[config.mk]
export PLATFORM = asap7
export DESIGN_NAME = imem_responder64
export DESIGN_NICKNAME = d
export VERILOG_FILES = /design/src/rtl/imem_responder64_pkg.sv /design/src/rtl/imem_resp_pipe.sv /design/src/rtl/imem_responder64.sv
export SDC_FILE = /design/constraint.sdc
export NUM_CORES = 1
export LEC_CHECK = 0
export BUFFER_PORTS_ARGS = -buffer_cell BUFx2_ASAP7_75t_R
export CAP_MARGIN = 20
export CORE_MARGIN = 1
export CORE_UTILIZATION = 40
export CORNER = BC
export CTS_BUF_LIST = BUFx16f_ASAP7_75t_R
export DETAILED_ROUTE_END_ITERATION = 6
export GPL_ROUTABILITY_DRIVEN = 1
export GPL_TIMING_DRIVEN = 0
export PLACE_DENSITY = 0.74
export SYNTH_ARGS = -nofsm -noshare
export SYNTH_HDL_FRONTEND = slang
export SYNTH_SLANG_ARGS = --single-unit
[constraint.sdc]
# times in ps, capacitances in fF
create_clock -name clk_i -period 159 [get_ports clk_i]
set_input_delay 15.9 -clock clk_i [delete_from_list [all_inputs] [get_ports clk_i]]
set_output_delay 15.9 -clock clk_i [all_outputs]
set_load 2 [all_outputs]
[src/rtl/imem_responder64_pkg.sv]
// Shared types and helpers for the 64-bit instruction-memory responder.
package imem_responder64_pkg;

    localparam int unsigned IMEM_DW_BYTES = 8;

    typedef struct packed {
        logic        valid;
        logic        err;
        logic [63:0] rdata;
    } imem_resp_t;

    // 33-bit offset so a fetch below the base borrows instead of wrapping into range.
    function automatic logic imem_in_range(input logic [31:0] addr,
                                           input logic [31:0] base,
                                           input logic [31:0] size);
        logic [32:0] offs;
        offs = {1'b0, addr} - {1'b0, base};
        return !offs[32] && (offs < {1'b0, size});
    endfunction

endpackage

[src/rtl/imem_resp_pipe.sv]
// Delay line of imem_resp_t entries with synchronous clear; Depth 0 is a wire.
module imem_resp_pipe
    import imem_responder64_pkg::*;
#(
    parameter int unsigned Depth = 0
) (
    input  logic       clk_i,
    input  logic       clr_i,
    input  imem_resp_t in_i,
    output imem_resp_t out_o
);

    if (Depth == 0) begin : g_bypass
        logic unused_clk_clr;
        assign unused_clk_clr = clk_i ^ clr_i;
        assign out_o = in_i;
    end else begin : g_regs
        imem_resp_t stage_q [Depth];

        always_ff @(posedge clk_i) begin
            if (clr_i) begin
                for (int unsigned i = 0; i < Depth; i++) begin
                    stage_q[i] <= '0;
                end
            end else begin
                stage_q[0] <= in_i;
                for (int unsigned i = 1; i < Depth; i++) begin
                    stage_q[i] <= stage_q[i-1];
                end
            end
        end

        assign out_o = stage_q[Depth-1];
    end

endmodule

[src/rtl/imem_responder64.sv]
// Instruction-fetch target: decodes a window, reads a shared 64-bit SRAM, answers in order.
// Optional parity checking on SRAM data is enabled with IMEM_RESP_PARITY_EN.
module imem_responder64
    import imem_responder64_pkg::*;
#(
    parameter logic [31:0] BaseAddr       = 32'h0000_0000,
    parameter logic [31:0] SizeBytes      = 32'h0001_0000,
    parameter int unsigned RespLatency    = 1,
    parameter int unsigned MaxOutstanding = 3
) (
    input  logic        clk_i,
    input  logic        rst_i,
    input  logic        instr_req_i,
    output logic        instr_gnt_o,
    input  logic [31:0] instr_addr_i,
    output logic        instr_rvalid_o,
    output logic [63:0] instr_rdata_o,
    output logic        instr_err_o,
    output logic        mem_req_o,
    input  logic        mem_gnt_i,
    output logic [28:0] mem_addr_o,
    input  logic [63:0] mem_rdata_i,
`ifdef IMEM_RESP_PARITY_EN
    input  logic [7:0]  mem_par_i,
    output logic        par_err_o,
`endif
    output logic        busy_o
);

    localparam int unsigned CntW    = $clog2(MaxOutstanding + 1);
    localparam int unsigned DwShift = $clog2(IMEM_DW_BYTES);
    localparam logic [CntW-1:0] MaxCnt = CntW'(MaxOutstanding);

    logic [CntW-1:0] count_q, count_d;
    logic            in_range, slot_free;
    logic            s0_valid_q, s0_oor_q;
    logic [63:0]     rdata_q;
    logic            err_q;
    imem_resp_t      s1_resp, out_resp;

    assign in_range  = imem_in_range(instr_addr_i, BaseAddr, SizeBytes);
    assign slot_free = count_q < MaxCnt;

    assign instr_gnt_o = ~rst_i & instr_req_i & slot_free & (~in_range | mem_gnt_i);
    assign mem_req_o   = ~rst_i & instr_req_i & in_range & slot_free;
    assign mem_addr_o  = instr_addr_i[31:DwShift] - BaseAddr[31:DwShift];

    always_comb begin
        count_d = count_q;
        if (instr_gnt_o && !instr_rvalid_o) begin
            count_d = count_q + 1'b1;
        end else if (!instr_gnt_o && instr_rvalid_o) begin
            count_d = count_q - 1'b1;
        end
    end

    always_ff @(posedge clk_i) begin
        if (rst_i) begin
            count_q    <= '0;
            s0_valid_q <= 1'b0;
            s0_oor_q   <= 1'b0;
        end else begin
            count_q    <= count_d;
            s0_valid_q <= instr_gnt_o;
            s0_oor_q   <= ~in_range;
        end
    end

`ifdef IMEM_RESP_PARITY_EN
    logic par_bad;
    always_comb begin
        par_bad = 1'b0;
        for (int unsigned i = 0; i < 8; i++) begin
            par_bad = par_bad | (^{mem_rdata_i[8*i +: 8], mem_par_i[i]});
        end
    end
    assign par_err_o = ~rst_i & s0_valid_q & ~s0_oor_q & par_bad;
`endif

    // Stage 1: SRAM data lands the cycle after the grant; out-of-range slots carry zero.
    always_comb begin
        s1_resp.valid = s0_valid_q;
        s1_resp.err   = s0_oor_q;
        s1_resp.rdata = s0_oor_q ? 64'h0 : mem_rdata_i;
`ifdef IMEM_RESP_PARITY_EN
        if (s0_valid_q && !s0_oor_q && par_bad) begin
            s1_resp.err = 1'b1;
        end
`endif
    end

    imem_resp_pipe #(
        .Depth (RespLatency - 1)
    ) u_pipe (
        .clk_i (clk_i),
        .clr_i (rst_i),
        .in_i  (s1_resp),
        .out_o (out_resp)
    );

    always_ff @(posedge clk_i) begin
        if (rst_i) begin
            rdata_q <= '0;
            err_q   <= 1'b0;
        end else if (instr_rvalid_o) begin
            rdata_q <= out_resp.rdata;
            err_q   <= out_resp.err;
        end
    end

    assign instr_rvalid_o = out_resp.valid & ~rst_i;
    assign instr_rdata_o  = instr_rvalid_o ? out_resp.rdata : (rst_i ? 64'h0 : rdata_q);
    assign instr_err_o    = instr_rvalid_o ? out_resp.err : (~rst_i & err_q);
    assign busy_o         = ~rst_i & (count_q != '0);

endmodule
[asap7_excerpts/config.mk]
# From asap7/config.mk (excerpt)
# The design's config.mk overrides what is set with ?=.
export DONT_USE_CELLS          = *x1p*_ASAP7* *xp*_ASAP7*
export DONT_USE_CELLS          += SDF* ICG*
export IO_PLACER_H             ?= M4
export IO_PLACER_V             ?= M5
export PLACE_DENSITY ?= 0.60
export MIN_ROUTING_LAYER       ?= M2
export MIN_CLK_ROUTING_LAYER   ?= M4
export MAX_ROUTING_LAYER       ?= M7
[asap7_excerpts/tech.lef]
# From asap7/lef/asap7_tech_1x_201209.lef (excerpt)
LAYER M2
  TYPE ROUTING ;
  DIRECTION HORIZONTAL ;
  WIDTH 0.018 ;
  PITCH 0.045 0.036 ;
END M2
LAYER M3
  TYPE ROUTING ;
  DIRECTION VERTICAL ;
  PITCH 0.036 ;
  WIDTH 0.018 ;
END M3
LAYER M4
  TYPE ROUTING ;
  DIRECTION HORIZONTAL ;
  PITCH 0.048 ;
  WIDTH 0.024 ;
END M4
LAYER M5
  TYPE ROUTING ;
  DIRECTION VERTICAL ;
  PITCH 0.048 ;
  WIDTH 0.024 ;
END M5
LAYER M6
  TYPE ROUTING ;
  DIRECTION HORIZONTAL ;
  PITCH 0.064 ;
  WIDTH 0.032 ;
END M6
LAYER M7
  TYPE ROUTING ;
  DIRECTION VERTICAL ;
  PITCH 0.064 ;
  WIDTH 0.032 ;
  TYPE ROUTING ;
  DIRECTION VERTICAL ;
END M7
# From asap7/lef/asap7sc7p5t_28_R_1x_220121a.lef (excerpt)
SITE asap7sc7p5t
  CLASS CORE ;
  SIZE 0.054 BY 0.270 ;
END asap7sc7p5t
[asap7_excerpts/setRC.tcl]
# From asap7/setRC.tcl (excerpt)
# kohm/um and fF/um, for estimates until the routed wires are extracted.
set_layer_rc -layer M2 -resistance 4.62311E-02 -capacitance 1.84542E-01
set_layer_rc -layer M3 -resistance 3.63251E-02 -capacitance 1.53955E-01
set_layer_rc -layer M4 -resistance 2.03083E-02 -capacitance 1.89434E-01
set_layer_rc -layer M5 -resistance 1.93005E-02 -capacitance 1.71593E-01
set_layer_rc -layer M6 -resistance 1.18619E-02 -capacitance 1.76146E-01
set_layer_rc -layer M7 -resistance 1.25311E-02 -capacitance 1.47030E-01
set_wire_rc -signal -resistance 3.23151E-02 -capacitance 1.73323E-01
set_wire_rc -clock -resistance 5.13971E-02 -capacitance 1.44549E-01
[asap7_excerpts/cells.lib]
/* Parts of the Liberty data used for synthesis and timing (excerpt, values as in the source). It
   holds, for a selection of cell families, the type with the most total area after synthesis of run
   1. Some cells of the worst setup path after layout of run 1 are included. Delay tables are given
   for some arcs of that path. The other tables are samples, cut to their first index points. Units
   and nominal conditions, the same in each file, are given once. Other cells, attributes and tables
   are omitted. */
/* asap7/lib/NLDM/asap7sc7p5t_AO_RVT_FF_nldm_211120.lib.gz */
library (asap7sc7p5t_AO_RVT_FF_nldm_211120) {
  delay_model : table_lookup;
  capacitive_load_unit (1,ff);
  leakage_power_unit : "1pW";
  time_unit : "1ps";
  voltage_unit : "1V";
  input_threshold_pct_fall : 50;
  input_threshold_pct_rise : 50;
  nom_temperature : 0;
  nom_voltage : 0.77;
  output_threshold_pct_fall : 50;
  output_threshold_pct_rise : 50;
  slew_lower_threshold_pct_fall : 10;
  slew_lower_threshold_pct_rise : 10;
  slew_upper_threshold_pct_fall : 90;
  slew_upper_threshold_pct_rise : 90;
  operating_conditions (PVT_0P77V_0C) {
    process : 1;
    temperature : 0;
    voltage : 0.77;
  }
  cell (AO32x1_ASAP7_75t_R) {
    area : 0.11664;
    leakage_power () {
      value : 81.0493;
    }
    pin (Y) {
      direction : output;
      function : "(A1 * A2 * A3) + (B1 * B2)";
      max_capacitance : 46.08;
    }
    pin (A1) {
      direction : input;
      capacitance : 0.555933;
    }
    pin (A2) {
      direction : input;
      capacitance : 0.469737;
    }
    pin (A3) {
      direction : input;
      capacitance : 0.517448;
    }
    pin (B1) {
      direction : input;
      capacitance : 0.485909;
    }
    pin (B2) {
      direction : input;
      capacitance : 0.443089;
    }
  }
}
/* asap7/lib/NLDM/asap7sc7p5t_INVBUF_RVT_FF_nldm_220122.lib.gz */
library (asap7sc7p5t_INVBUF_RVT_FF_nldm_211120) {
  lu_table_template (delay_template_7x7_x1) {
    variable_1 : input_net_transition;
    variable_2 : total_output_net_capacitance;
  }
  cell (BUFx2_ASAP7_75t_R) {
    area : 0.0729;
    leakage_power () {
      value : 86.9786;
    }
    pin (Y) {
      direction : output;
      function : "A";
      max_capacitance : 92.16;
    }
    pin (A) {
      direction : input;
      capacitance : 0.577042;
    }
  }
  cell (BUFx6f_ASAP7_75t_R) {
    area : 0.1458;
    pin (Y) {
      direction : output;
      function : "A";
      max_capacitance : 184.32;
      timing () {
        related_pin : "A";
        timing_sense : positive_unate;
        timing_type : combinational;
        cell_rise (delay_template_7x7_x1) {
          index_1 ("5, 10, 20, 40, 80, 160, 320");
          index_2 ("2.88, 5.76, 11.52, 23.04, 46.08, 92.16, 184.32");
          values ( \
            "11.1796, 12.8783, 15.8158, 21.211, 31.6714, 52.4367, 93.878", \
            "12.7552, 14.4453, 17.3573, 22.7503, 33.1754, 54.0266, 95.4381", \
            "15.2904, 17.0001, 19.9247, 25.3504, 35.7968, 56.5456, 97.9057", \
            "18.7636, 20.5212, 23.5191, 28.9429, 39.4394, 60.216, 101.649", \
            "23.2679, 25.1298, 28.2278, 33.6601, 44.03, 64.9119, 106.453", \
            "28.7549, 30.8306, 34.1025, 39.6278, 50.11, 70.8639, 112.367", \
            "34.8474, 37.2272, 40.9109, 46.8083, 57.3144, 77.7961, 119.399" \
          );
        }
      }
    }
    pin (A) {
      direction : input;
      capacitance : 1.33316;
    }
  }
  cell (INVx1_ASAP7_75t_R) {
    area : 0.04374;
    leakage_power () {
      value : 32.6162;
    }
    pin (Y) {
      direction : output;
      function : "!A";
      max_capacitance : 46.08;
    }
    pin (A) {
      direction : input;
      capacitance : 0.683716;
    }
  }
  cell (INVx5_ASAP7_75t_R) {
    area : 0.10206;
    pin (Y) {
      direction : output;
      function : "!A";
      max_capacitance : 184.32;
      timing () {
        related_pin : "A";
        timing_sense : negative_unate;
        timing_type : combinational;
        cell_fall (delay_template_7x7_x1) {
          index_1 ("5, 10, 20, 40, 80, 160, 320");
          index_2 ("2.88, 5.76, 11.52, 23.04, 46.08, 92.16, 184.32");
          values ( \
            "4.2963, 5.71274, 8.4638, 13.9009, 24.7266, 46.3062, 89.5788", \
            "5.29277, 7.09776, 9.98421, 15.3838, 26.2442, 47.8153, 91.0923", \
            "6.59726, 9.01964, 12.7441, 18.609, 29.4191, 51.0346, 94.1429", \
            "8.20061, 11.4463, 16.4159, 24.1455, 35.9509, 57.5018, 100.536", \
            "10.0308, 14.3484, 21.0467, 31.2758, 46.7958, 70.3923, 113.808", \
            "11.8806, 17.6703, 26.6137, 40.3296, 61.1463, 92.1672, 139.782", \
            "12.97, 20.6171, 32.727, 51.0755, 79, 120.344, 182.372" \
          );
        }
      }
    }
    pin (A) {
      direction : input;
      capacitance : 3.22842;
    }
  }
}
/* asap7/lib/NLDM/asap7sc7p5t_SEQ_RVT_FF_nldm_220123.lib */
library (asap7sc7p5t_SEQ_RVT_FF_nldm_220123) {
  lu_table_template (delay_template_7x7) {
    variable_1 : input_net_transition;
    variable_2 : total_output_net_capacitance;
  }
  power_lut_template (passive_power_template_7x1) {
    variable_1 : input_transition_time;
  }
  cell (DFFHQNx1_ASAP7_75t_R) {
    area : 0.2916;
    leakage_power () {
      value : 150.698;
    }
    pin (QN) {
      direction : output;
      function : "IQN";
      max_capacitance : 46.08;
      timing () {
        related_pin : "CLK";
        timing_sense : non_unate;
        timing_type : rising_edge;
        cell_rise (delay_template_7x7) {
          index_1 ("5, 10, 20, 40, 80, 160, 320");
          index_2 ("0.72, 1.44, 2.88, 5.76, 11.52, 23.04, 46.08");
          values ( \
            "33.7549, 37.0862, 42.5329, 51.6495, 67.6078, 98.0141, 158.312", \
            "35.3278, 38.6193, 44.0722, 53.2093, 69.1807, 99.5755, 159.863", \
            "37.8917, 41.225, 46.6707, 55.7888, 71.7458, 102.15, 162.447", \
            "41.5975, 44.9369, 50.3807, 59.4977, 75.4545, 105.863, 166.15", \
            "46.4214, 49.7606, 55.2055, 64.3239, 80.2705, 110.691, 170.977", \
            "52.6827, 56.0193, 61.4665, 70.5944, 86.5556, 116.977, 177.287", \
            "60.1412, 63.481, 68.9239, 78.0464, 94.0076, 124.42, 184.711" \
          );
        }
      }
    }
    pin (CLK) {
      direction : input;
      capacitance : 0.52201;
      internal_power () {
        when : "(!D * !QN)";
        fall_power (passive_power_template_7x1) {
          index_1 ("5, 10, 20");
          values ( \
            "0.729938, 0.724046, 0.718802" \
          );
        }
      }
    }
    pin (D) {
      direction : input;
      capacitance : 0.62135;
    }
    ff (IQN,IQNN) {
      clocked_on : "CLK";
      next_state : "!D";
    }
  }
}
* Yosys cells after proc, flatten, opt, wreduce, memory -nomap -nowiden
Index checks and enable logic that the tools add are counted.
** Storage, ports and cells
- Word-level logic and storage cells :: 32
- Input port bits :: 100
- Flip-flop bits (word level) :: 69
- Output and inout port bits :: 98
** Operators by class
- Muxes and demuxes :: 6
- Order comparisons :: 2
- Add/subtract/negate cells :: 2
- Bitwise operators :: 11
- Reductions and logical operators :: 6
** Operators with widths (count)
- 64-bit 2-to-1 mux :: 3
- 32-bit by 17-bit less-than comparator with 1-bit output (second input constant) :: 1
- 1-bit AND :: 8
- 2-bit 2-to-1 mux :: 2
- 2-bit nonzero test :: 2
- 2-bit by 1-bit adder with 2-bit output (second input constant) :: 1
- 1-bit logical AND :: 2
- 1-bit logical NOT :: 2
- 2-bit less-than comparator (second input constant) :: 1
- 1-bit inverter :: 2
- 2-bit by 1-bit subtractor with 2-bit output (second input constant) :: 1
- 1-bit 2-to-1 mux :: 1
- 1-bit OR :: 1

* Depth between registers and ports, before layout
Gate-level depths: netlist of run 1.
- Word-level depth :: 8
- Gate-level depth with buffers :: 6
- Depth with buffers taken out :: 5

* By module
From an unflattened synthesis of run 1, not the netlist that was laid out.
** Second synthesis, totals
- Cells, all modules :: 500
- Area total of the unflattened synthesis :: 60.245 µm²
** Modules (own cells, without submodules)
- imem_responder64 :: times used 1, area an instance 55.433 µm², cells an instance 434, seq. area each 20.120 µm²
- imem_resp_pipe :: times used 1, area an instance 4.811 µm², cells an instance 66, seq. area each 0.000 µm²

* Least setup slack after synthesis of run 1
OpenSTA, ideal clock, no wires.
- Path type :: reg2out
- Start :: register s0_valid_q
- End :: output instr_rdata_o[0]
- Data arrival time :: 154.6 ps
- Slack :: -11.5 ps
- Required time :: 143.1 ps
- Stages on the path, launching flop included :: 7
- Buffers on the path :: 3
- Cells stage by stage :: DFFHQNx1 -> BUFx2 -> INVx2 -> AND3x1 -> BUFx2 -> BUFx2 -> AO32x1
** On the way
- Word-level cells in the longest chain between the ends :: 2
** RTL lines
- from (decl) :: RTL line imem_responder64.sv:36 : logic s0_valid_q, s0_oor_q;
- from (signal assigned) :: RTL line imem_responder64.sv:64 : s0_valid_q <= instr_gnt_o;
- 1-bit AND :: RTL line imem_responder64.sv:111 : assign instr_rvalid_o = out_resp.valid & ~rst_i;
- 64-bit 2-to-1 mux :: RTL line imem_responder64.sv:112 : assign instr_rdata_o = instr_rvalid_o ? out_resp.rdata : (rst_i ? 64'h0 : rdata_q);
- to (decl) :: RTL line imem_responder64.sv:17 : output logic [63:0] instr_rdata_o,
No other way between the ends.

* Worst setup path in the final report of run 1
- Start :: register s0_valid_q
- End :: output instr_rdata_o[8]
Same word-level chain as after synthesis.

* Cells and area after synthesis of run 1, for the excerpt's cell types
** Cells by type
- DFFHQNx1 :: count 69, area of all instances 20.120 µm²
- AO32x1 :: count 128, area of all instances 14.930 µm²
- BUFx2 :: count 72, area of all instances 5.249 µm²
- INVx1 :: count 68, area of all instances 2.974 µm²
- other types (20) :: count 32, area of all instances 3.893 µm²
- all cells :: count 369, area of all instances 47.166 µm²

* Worst setup path after layout of run 1, arc by arc
Loads are pin plus wire capacitance. Wire resistance can move a delay away from a plain table lookup.
** Launch
- Path type :: reg2out
- Clock arrival at the launching flip-flop :: 36.6 ps
** Arcs
- DFFHQNx1 :: pins CLK->QN, edge in and out rise->rise, input wire delay 0.0 ps, input slew 8.5 ps, fanout 1, output load 1.38 fF, cell delay 37.9 ps
- BUFx6f :: pins A->Y, edge in and out rise->rise, input wire delay 0.1 ps, input slew 16.9 ps, fanout 3, output load 5.54 fF, cell delay 15.9 ps
- INVx5 :: pins A->Y, edge in and out rise->fall, input wire delay 0.4 ps, input slew 9.3 ps, fanout 2, output load 2.02 fF, cell delay 4.6 ps
- AND3x4 :: pins B->Y, edge in and out fall->fall, input wire delay 0.2 ps, input slew 5.0 ps, fanout 3, output load 6.00 fF, cell delay 21.0 ps
- BUFx12f :: pins A->Y, edge in and out fall->fall, input wire delay 0.7 ps, input slew 13.8 ps, fanout 8, output load 12.83 fF, cell delay 16.6 ps
- BUFx4f :: pins A->Y, edge in and out fall->fall, input wire delay 1.0 ps, input slew 11.1 ps, fanout 5, output load 3.38 fF, cell delay 15.1 ps
- AO32x1 :: pins B2->Y, edge in and out fall->fall, input wire delay 0.3 ps, input slew 7.8 ps, fanout 1, output load 0.91 fF, cell delay 22.4 ps
- BUFx3 :: pins A->Y, edge in and out fall->fall, input wire delay 0.1 ps, input slew 9.6 ps, fanout 1, output load 2.27 fF, cell delay 14.5 ps
** End of the path
- Data arrival time :: 187.6 ps
- Required time :: 143.1 ps
- Slack :: -44.5 ps

==> flow_summary.json, run 1 <==
{
  "worst-r2r-cell-count": 8,
  "crit_path_max_fanout": 8,
  "clock-root-buffer": "BUFx16f",
  "finalSetupViolCount": 97,
  "clk_pin_slew_ps": 10,
  "skew_ps": 2.77,
  "wl_per_cell_um": 2.03,
  "via_per_inst": 7.04,
  "r2r_start": "s0_valid_q",
  "worst-setup-path-type": "reg2out",
  "dieArea_um2": 165,
  "synth_fa_ha_area_frac": 0,
  "rsz0062_at_grt": "yes",
  "wl_m2_um": 496,
  "grt_pass1_vias": 4936,
  "die_x_um": 12.9,
  "cts_buffers": 9,
  "clock_latency_ps": 37,
  "place.gp.congestion": 0.619,
  "ys_warn_count": 1,
  "hold_end": "rdata_q[60]",
  "setup_ws_ps": -44.5,
  "synth_cells": 369,
  "die_h_um": 12.9,
  "min_period_over_period": 1.28,
  "synth_xor_area_frac": 0.00711,
  "whs_path_depth": 3,
  "endpoint_kind": "primary output",
  "port_buffers": 181,
  "worstPathCellList": "BUFx6f > INVx5 > AND3x4 > BUFx12f > BUFx4f > AO32x1 > BUFx3",
  "hold_violations": 0,
  "core_um2": 114,
  "max_freq_ghz": 4.91,
  "p_per_area_nw_per_um2": 27000,
  "ff2ff_setup_slack_ps": -12,
  "dr_wl_m4_um": 208,
  "grt_start_max_net_pins": 16,
  "max_cap_violations": 0,
  "synth_comb_area_leader": "compound AO/OA/AOI/OAI gates",
  "crit_path_start_kind": "flip-flop",
  "grt_first_pass_wirelength_um": 2340,
  "ir_drop_mv": 13.4,
  "status": "finished, violations left",
  "cts_buffer_depth": 2,
  "ios": 198,
  "maxSlewViolCount": 0,
  "cp_slowest_cell": "DFFHQNx1",
  "syn_area_um2": 47.2,
  "fin_crit_ps": 204,
  "areaGrowthSynthToFinish_pct": 64.8,
  "max_slew_margin": 0.845,
  "critPathMaxStageDelay_ps": 38,
  "synth_compound_area_frac": 0.344,
  "wl_um": 1490,
  "crit_arrival_ps": 188,
  "dp_hpwl_um": 1020,
  "antenna_cells": 0,
  "layout_commonest_cell": "BUFx2",
  "cts_tree": "built",
  "setup_tns_ps": -3046,
  "hp-start": "mem_rdata_i[60]",
  "cts_sinks": 69,
  "required_ps": 143,
  "r2r_end": "rdata_q[45]",
  "violations": "setup timing",
  "initial_core_util": 0.415,
  "ys_types": 24,
  "synth-seq-area-share": 0.427,
  "p_leak_uw": 0.0533,
  "drive_above_1_share": 0.577,
  "synth-simple-area-share": 0.0470,
  "hp-class": "in2reg",
  "drtPass1Iterations": 4,
  "tightest_slew_ps": 49.5,
  "via_count": 5178,
  "grt_usage": 0.108,
  "synth-seq-cells": 69,
  "post-place-ws_ps": -22.5,
  "rows": 39,
  "nets": 752,
  "final_cell_mix": "228 x BUFx2, 128 x AO32x1, 76 x BUFx3",
  "async_flop_share": 0,
  "antenna_left": 0,
  "syn_nets": 469,
  "grt.overflow.total": 0,
  "htreeDepth": 3,
  "drc": 0,
  "syn_avg_cell_area_um2": 0.128,
  "wl_m3_um": 706,
  "initialDrtViolationCount": 154,
  "synth_ff_type": "DFFHQNx1"
}
## worst max path at each step
stage                   endpoint        from
2_1_floorplan   instr_rdata_o[0]  s0_valid_q
3_3_place_gp   instr_rdata_o[63]  s0_valid_q
3_5_place_dp   instr_rdata_o[63]  s0_valid_q
4_1_cts        instr_rdata_o[23]  s0_valid_q
5_1_grt        instr_rdata_o[23]  s0_valid_q
6_report        instr_rdata_o[8]  s0_valid_q
## sequential cells by signal (all words and copies together), names as in the netlist
| register | count |
|---|---|
| s0_valid_q | 1 |
| s0_oor_q | 1 |
| err_q | 1 |
| rdata_q | 64 |
| count_q | 2 |
## worst max-delay path, delay by kind of cell (launching register included)
| kind | cells | cell delay, ps |
|---|---|---|
| AO/OA/AOI/OAI | 1 | 22 |
| buffers and inverters | 5 | 67 |
| flip-flops | 1 | 38 |
| AND/OR/NAND/NOR | 1 | 21 |
## area by class of cell
type / count / area, µm²
Inverter: 69 / 3.08
Timing Repair Buffer: 273 / 22.4
Buffer: 71 / 6.82
Tap cell: 78 / 2.27
Fill cell: 573 / 36.0
Clock inverter: 4 / 0.262
Clock buffer: 12 / 3.85
Sequential cell: 69 / 20.1
Multi-Input combinational cell: 159 / 19.0
## kinds of logic after synthesis
| logic type | after synthesis |
|---|---|
| flops | 69 |
| xor+xnor | 2 |
| compound gates | 137 |
| buf+inv | 141 |
| simple gates | 20 |
## synthesized netlist by cell type, types with 2 or more instances
| cell type | instances | share of area |
|---|---|---|
| INVx1 | 68 | 0.063 |
| AO32x1 | 128 | 0.32 |
| AOI21x1 | 2 | 0.0049 |
| OR4x1 | 3 | 0.0065 |
| OA31x2 | 3 | 0.014 |
| AND2x2 | 5 | 0.0093 |
| DFFHQNx1 | 69 | 0.43 |
| BUFx2 | 72 | 0.11 |
| AND3x1 | 3 | 0.0056 |
| AO21x1 | 2 | 0.0037 |
## routing by layer
layer,up-vias,share of wire,global-route usage
M7,-,0,0
M6,0,0,0
M5,0,0.056,0.0407
M4,106,0.14,0.0505
M3,501,0.47,0.211
M2,2620,0.33,0.228
M1,1951,-,-
## what timing repair did
action,4_1_cts,5_1_grt
setup buffers,13,1
pin swaps,29,20
gates cloned,10,3
hold buffers,64,1
endpoints found under the hold margin,64,1
setup endpoints to repair,125,118
gates resized for setup,148,21
## report_power, final
part	internal, µW	leakage (µW)	switching [µW]
clock	692	0.00408	318
sequential	696	0.0113	8.96
combinational	212	0.0379	169
total	1600	0.0533	496
## through the flow
step | instance area, µm² | power (µW) | std cells | utilization | hold WS (ps)
after floorplan | 47.4 | 895 | 369 | - | 18.2
after global placement | 62.8 | 1010 | 628 | 0.553 | 30.6
after detailed placement | 62.8 | 1010 | 628 | 0.553 | 30.8
after CTS | 76.7 | 2090 | 730 | 0.674 | 0.422
after global routing | 77.7 | 2140 | 735 | 0.684 | 1.04
final | 77.7 | 2100 | 735 | 0.684 | 3.28
(Power assumes the default switching activity.)
==> run 2: changes to the inputs <==
Settings changed: PLACE_DENSITY 0.74 to 0.71, TNS_END_PERCENT from default to 30.
Clock period 159 ps to 250 ps, I/O delays scaled along.
==> flow_summary.json, run 2 (synthesis gave the netlist of run 1 again) <==
{
  "status": "complete, no violations",
  "worstPathCellList": "BUFx3 > INVx2 > AND3x1 > BUFx2 > BUFx2 > AO32x1 > BUFx2",
  "fin_crit_ps": 241,
  "instances_no_fill": 645,
  "crit_arrival_ps": 216,
  "setup_ws_ps": 9.19,
  "dp_hpwl_um": 1030,
  "worst-setup-path-type": "reg2out",
  "skew_ps": 2.78,
  "largest_register_ffs": 64,
  "p_per_area_nw_per_um2": 18100,
  "cts_buffers": 9,
  "ir_drop_mv": 10.5,
  "grt_pass1_vias": 4370,
  "drc": 0,
  "grt_first_pass_wirelength_um": 2060,
  "max_slew_margin": 0.857,
  "initial_core_util": 0.415,
  "final_cell_mix": "253 x BUFx2, 128 x AO32x1, 69 x DFFHQNx1",
  "cts_tree": "built",
  "cts_setup_buffers": 0,
  "p_int_uw": 906,
  "drtPass1Iterations": 4,
  "cts_buffer_depth": 2,
  "grt_start_max_net_pins": 13,
  "via_count": 4660,
  "crit_family": "buffers and inverters",
  "die_x_um": 12.9,
  "multi_input_area_um2": 18.8,
  "p_leak_uw": 0.0407,
  "placedCellCount": 628,
  "placed_area_um2": 62.6,
  "ios": 198,
  "tightest_slew_ps": 45.8,
  "power_frac_clock": 0.474,
  "grt_usage": 0.0950,
  "antenna_cells": 0,
  "rsz0062_at_grt": "no",
  "cp_num_buf_inv": 5,
  "crit_path_max_fanout": 10,
  "swShare": 0.247,
  "cp_slowest_cell": "DFFHQNx1",
  "htreeDepth": 3,
  "final_area_um2": 66.4,
  "regMostFlops": "rdata_q",
  "cts_sinks": 69,
  "cpMostUsedCell": "BUFx2",
  "hp-class": "in2reg",
  "crit_path_start_kind": "flip-flop",
  "die_h_um": 12.9,
  "p_switching_uw": 297,
  "setup_tns_ps": 0,
  "hold_violations": 0,
  "finish.utilization": 0.583,
  "antenna_left": 0,
  "critPathMaxStageDelay_ps": 34,
  "port_buffers": 181,
  "via_per_inst": 7.22,
  "regArea_um2": 20.1,
  "core_um2": 114,
  "power_frac_seq": 0.374,
  "max_cap_violations": 0,
  "required_ps": 225,
  "clk_pin_slew_ps": 10,
  "areaGrowthSynthToFinish_pct": 40.7,
  "rows": 39,
  "wl_um": 1330,
  "fillCellCount": 610,
  "clock_latency_ps": 37,
  "wl_per_cell_um": 2.06,
  "drive_above_1_share": 0.504,
  "dieArea_um2": 165,
  "place.gp.congestion": 0.623,
  "comb_power_share": 0.152,
  "initialDrtViolationCount": 151,
  "endpoint_kind": "primary output",
  "grt.overflow.total": 0,
  "clock-root-buffer": "BUFx16f",
  "nets": 662,
  "min_period_over_period": 0.963,
  "max_freq_ghz": 4.15,
  "finalSetupViolCount": 0,
  "reg_top3": "rdata_q (64), count_q (2)",
  "post-place-ws_ps": 43.5,
  "layout_commonest_cell": "BUFx2",
  "maxSlewViolCount": 0
}
## run 2: changes by cell type in the layout (fill, tap and decap cells not counted), moves of 2 or more
cell	previous run	this run
BUFx3	76	1
BUFx12f	3	0
BUFx2	228	253
BUFx6f	28	0
INVx2	2	4
BUFx16f	12	10
BUFx4f	9	0
INVx3	0	2
## run 2: layout make-up
cell class / instances / share of cell area
clock inverter: 6 / 0.00637
timing repair buffer: 182 / 0.200
clock buffer: 10 / 0.0483
inverter: 69 / 0.0457
buffer: 72 / 0.0793
tap: 78 / 0.0343
multi-input combinational: 159 / 0.283
sequential: 69 / 0.303
## run 2: through the flow
stage | hold WS [ps] | power [µW]
2_1_floorplan | 27.3 | 568
3_3_place_gp | 39.0 | 640
3_5_place_dp | 39.9 | 642
4_1_cts | 0.217 | 1210
5_1_grt | 0.353 | 1230
6_report | 0.554 | 1200
## run 2: worst paths after layout
path	from	to	slack, ps	depth (start not counted)
setup / recovery	s0_valid_q	instr_rdata_o[63]	9	7
hold / removal	mem_rdata_i[40]	rdata_q[40]	0.6	2
setup reg to reg	s0_valid_q	rdata_q[55]	76	6
hold reg to reg	s0_oor_q	err_q	41	1
## run 2: worst reg2reg max path: stages (launching register included)
cell and delay, ps:
DFFHQNx1 34, BUFx3 21, INVx2 14, AND3x1 21, BUFx2 24, BUFx2 27
AO32x1 22
## run 2: metal layers
metal	track usage	wire [µm]	vias up
M7	0	0	-
M6	0	0	0
M5	0.0427	82	0
M4	0.0575	205	109
M3	0.173	592	413
M2	0.197	446	2367
M1	-	-	1771
## run 2: repair_timing
action,4_1_cts,5_1_grt
resized for setup,0,1
hold endpoints to repair,0,1
hold buffers,0,1
setup endpoints to repair,0,47
## run 2: power groups by stage
stage | registers [µW] | logic, µW | clock network, µW
2_1_floorplan | 459 | 109 | 0
3_3_place_gp | 459 | 181 | 0
3_5_place_dp | 459 | 183 | 0
4_1_cts | 450 | 183 | 574
5_1_grt | 450 | 192 | 588
6_report | 450 | 183 | 570
==> run 3: changes to the inputs <==
Settings changed: CTS_BUF_LIST BUFx16f_ASAP7_75t_R to BUFx8_ASAP7_75t_R.
==> flow_summary.json, run 3 (synthesis gave the netlist of run 1 again) <==
{
  "place.gp.congestion": 0.623,
  "htreeDepth": 3,
  "via_count": 4998,
  "cp_slowest_cell": "DFFHQNx1",
  "max_slew_margin": 0.860,
  "maxSlewViolCount": 0,
  "clock_latency_ps": 41,
  "die_x_um": 12.9,
  "p_switching_uw": 272,
  "largest_register_ffs": 64,
  "regMostFlops": "rdata_q",
  "worstPathCellList": "BUFx3 > INVx2 > AND3x1 > BUFx2 > BUFx2 > AO32x1 > BUFx2",
  "power_frac_seq": 0.442,
  "power_frac_clock": 0.355,
  "p_per_area_nw_per_um2": 14600,
  "crit_arrival_ps": 221,
  "crit_path_max_fanout": 10,
  "dp_hpwl_um": 1030,
  "hp-class": "in2reg",
  "grt_start_max_net_pins": 13,
  "grt.overflow.total": 0,
  "wl_per_cell_um": 1.94,
  "antenna_left": 0,
  "post-place-ws_ps": 43.5,
  "max_freq_ghz": 4.07,
  "dieArea_um2": 165,
  "cpMostUsedCell": "BUFx2",
  "grt_first_pass_wirelength_um": 2140,
  "swShare": 0.269,
  "cp_num_buf_inv": 5,
  "status": "complete, no violations",
  "drc": 0,
  "ios": 198,
  "cts_sinks": 69,
  "cts_buffers": 9,
  "dr_wl_m4_um": 210,
  "fin_crit_ps": 246,
  "hold_ws_ps": 5.60,
  "worst-setup-path-type": "reg2out",
  "initial_core_util": 0.415,
  "layout_commonest_cell": "BUFx2",
  "setup_ws_ps": 4.37,
  "finalSetupViolCount": 0,
  "tightest_slew_ps": 44.9,
  "skew_ps": 3.26,
  "cts_tree": "built",
  "endpoint_kind": "primary output",
  "cts_setup_buffers": 0,
  "ir_drop_mv": 6.00,
  "port_buffers": 181,
  "min_period_over_period": 0.983,
  "drive_above_1_share": 0.554,
  "crit_path_start_kind": "flip-flop",
  "rsz0062_at_grt": "yes",
  "grt_pass1_vias": 4644,
  "cts_buffer_depth": 2,
  "wl_m2_um": 453,
  "clk_pin_slew_ps": 12,
  "core_um2": 114,
  "areaGrowthSynthToFinish_pct": 47.4,
  "max_cap_violations": 0,
  "reg_top3": "rdata_q (64), count_q (2)",
  "p_leak_uw": 0.0418,
  "wl_m3_um": 629,
  "clock-root-buffer": "BUFx8",
  "die_h_um": 12.9,
  "critPathMaxStageDelay_ps": 34,
  "p_int_uw": 740,
  "crit_family": "buffers and inverters",
  "required_ps": 225,
  "via_per_inst": 7.06,
  "wl_um": 1370,
  "drtPass1Iterations": 4,
  "final_cell_mix": "316 x BUFx2, 128 x AO32x1, 69 x DFFHQNx1",
  "comb_power_share": 0.203,
  "antenna_cells": 0,
  "rows": 39,
  "initialDrtViolationCount": 138,
  "nets": 725,
  "hold_violations": 0,
  "grt_usage": 0.0982
}
run 3: per-stage QoR:
stage               std cells  area, µm²  TNS, ps  utilization  total power, µW
floorplan                 369       47.2        0            -              568
global placement          628       62.6        0        0.551              640
finish                    708       69.5        0        0.611             1010
global route              708       69.5    -44.9        0.611             1030
detailed placement        628       62.6        0        0.551              642
CTS                       708       69.5        0        0.611             1010
run 3: timing repair:
| action | CTS | global route |
|---|---|---|
| hold buffers | 64 | 0 |
| setup endpoints to repair | 5 | 36 |
| gates resized for setup | 1 | 0 |
| endpoints found under the hold margin | 64 | 0 |
| cloned | 0 | 0 |
run 3: power groups by stage:
stage               Sequential, µW  Combinational (µW)  Clock (µW)
floorplan                      459                 109           0
detailed placement             459                 183           0
global placement               459                 181           0
global route                   447                 215         373
CTS                            447                 205         361
finish                         447                 205         360
run 3: layout make-up:
type,instances,area [µm²]
tap,78,2.27
inverter,69,3.03
timing repair buffer,245,17.9
buffer,72,5.26
fill,605,44.2
multi-input combinational,159,18.8
sequential,69,20.1
clock inverter,6,0.452
clock buffer,10,1.75
run 3: path summary, 6_finish.rpt:
path | startpoint | end | slack [ps] | cells past startpoint
hold reg to reg | s0_oor_q | err_q | 41 | 1
hold / removal | mem_gnt_i | s0_valid_q | 6 | 2
setup / recovery | s0_valid_q | instr_rdata_o[63] | 4 | 7
setup reg to reg | s0_valid_q | rdata_q[16] | 77 | 6
run 3: layer usage:
metal / track usage / vias to the layer above / part of all wire
M3: 0.187 / 462 / 0.46
M2: 0.205 / 2538 / 0.33
M5: 0.0374 / 0 / 0.056
M6: 0 / 0 / 0
M1: - / 1897 / -
M7: 0 / - / 0
M4: 0.0553 / 101 / 0.15
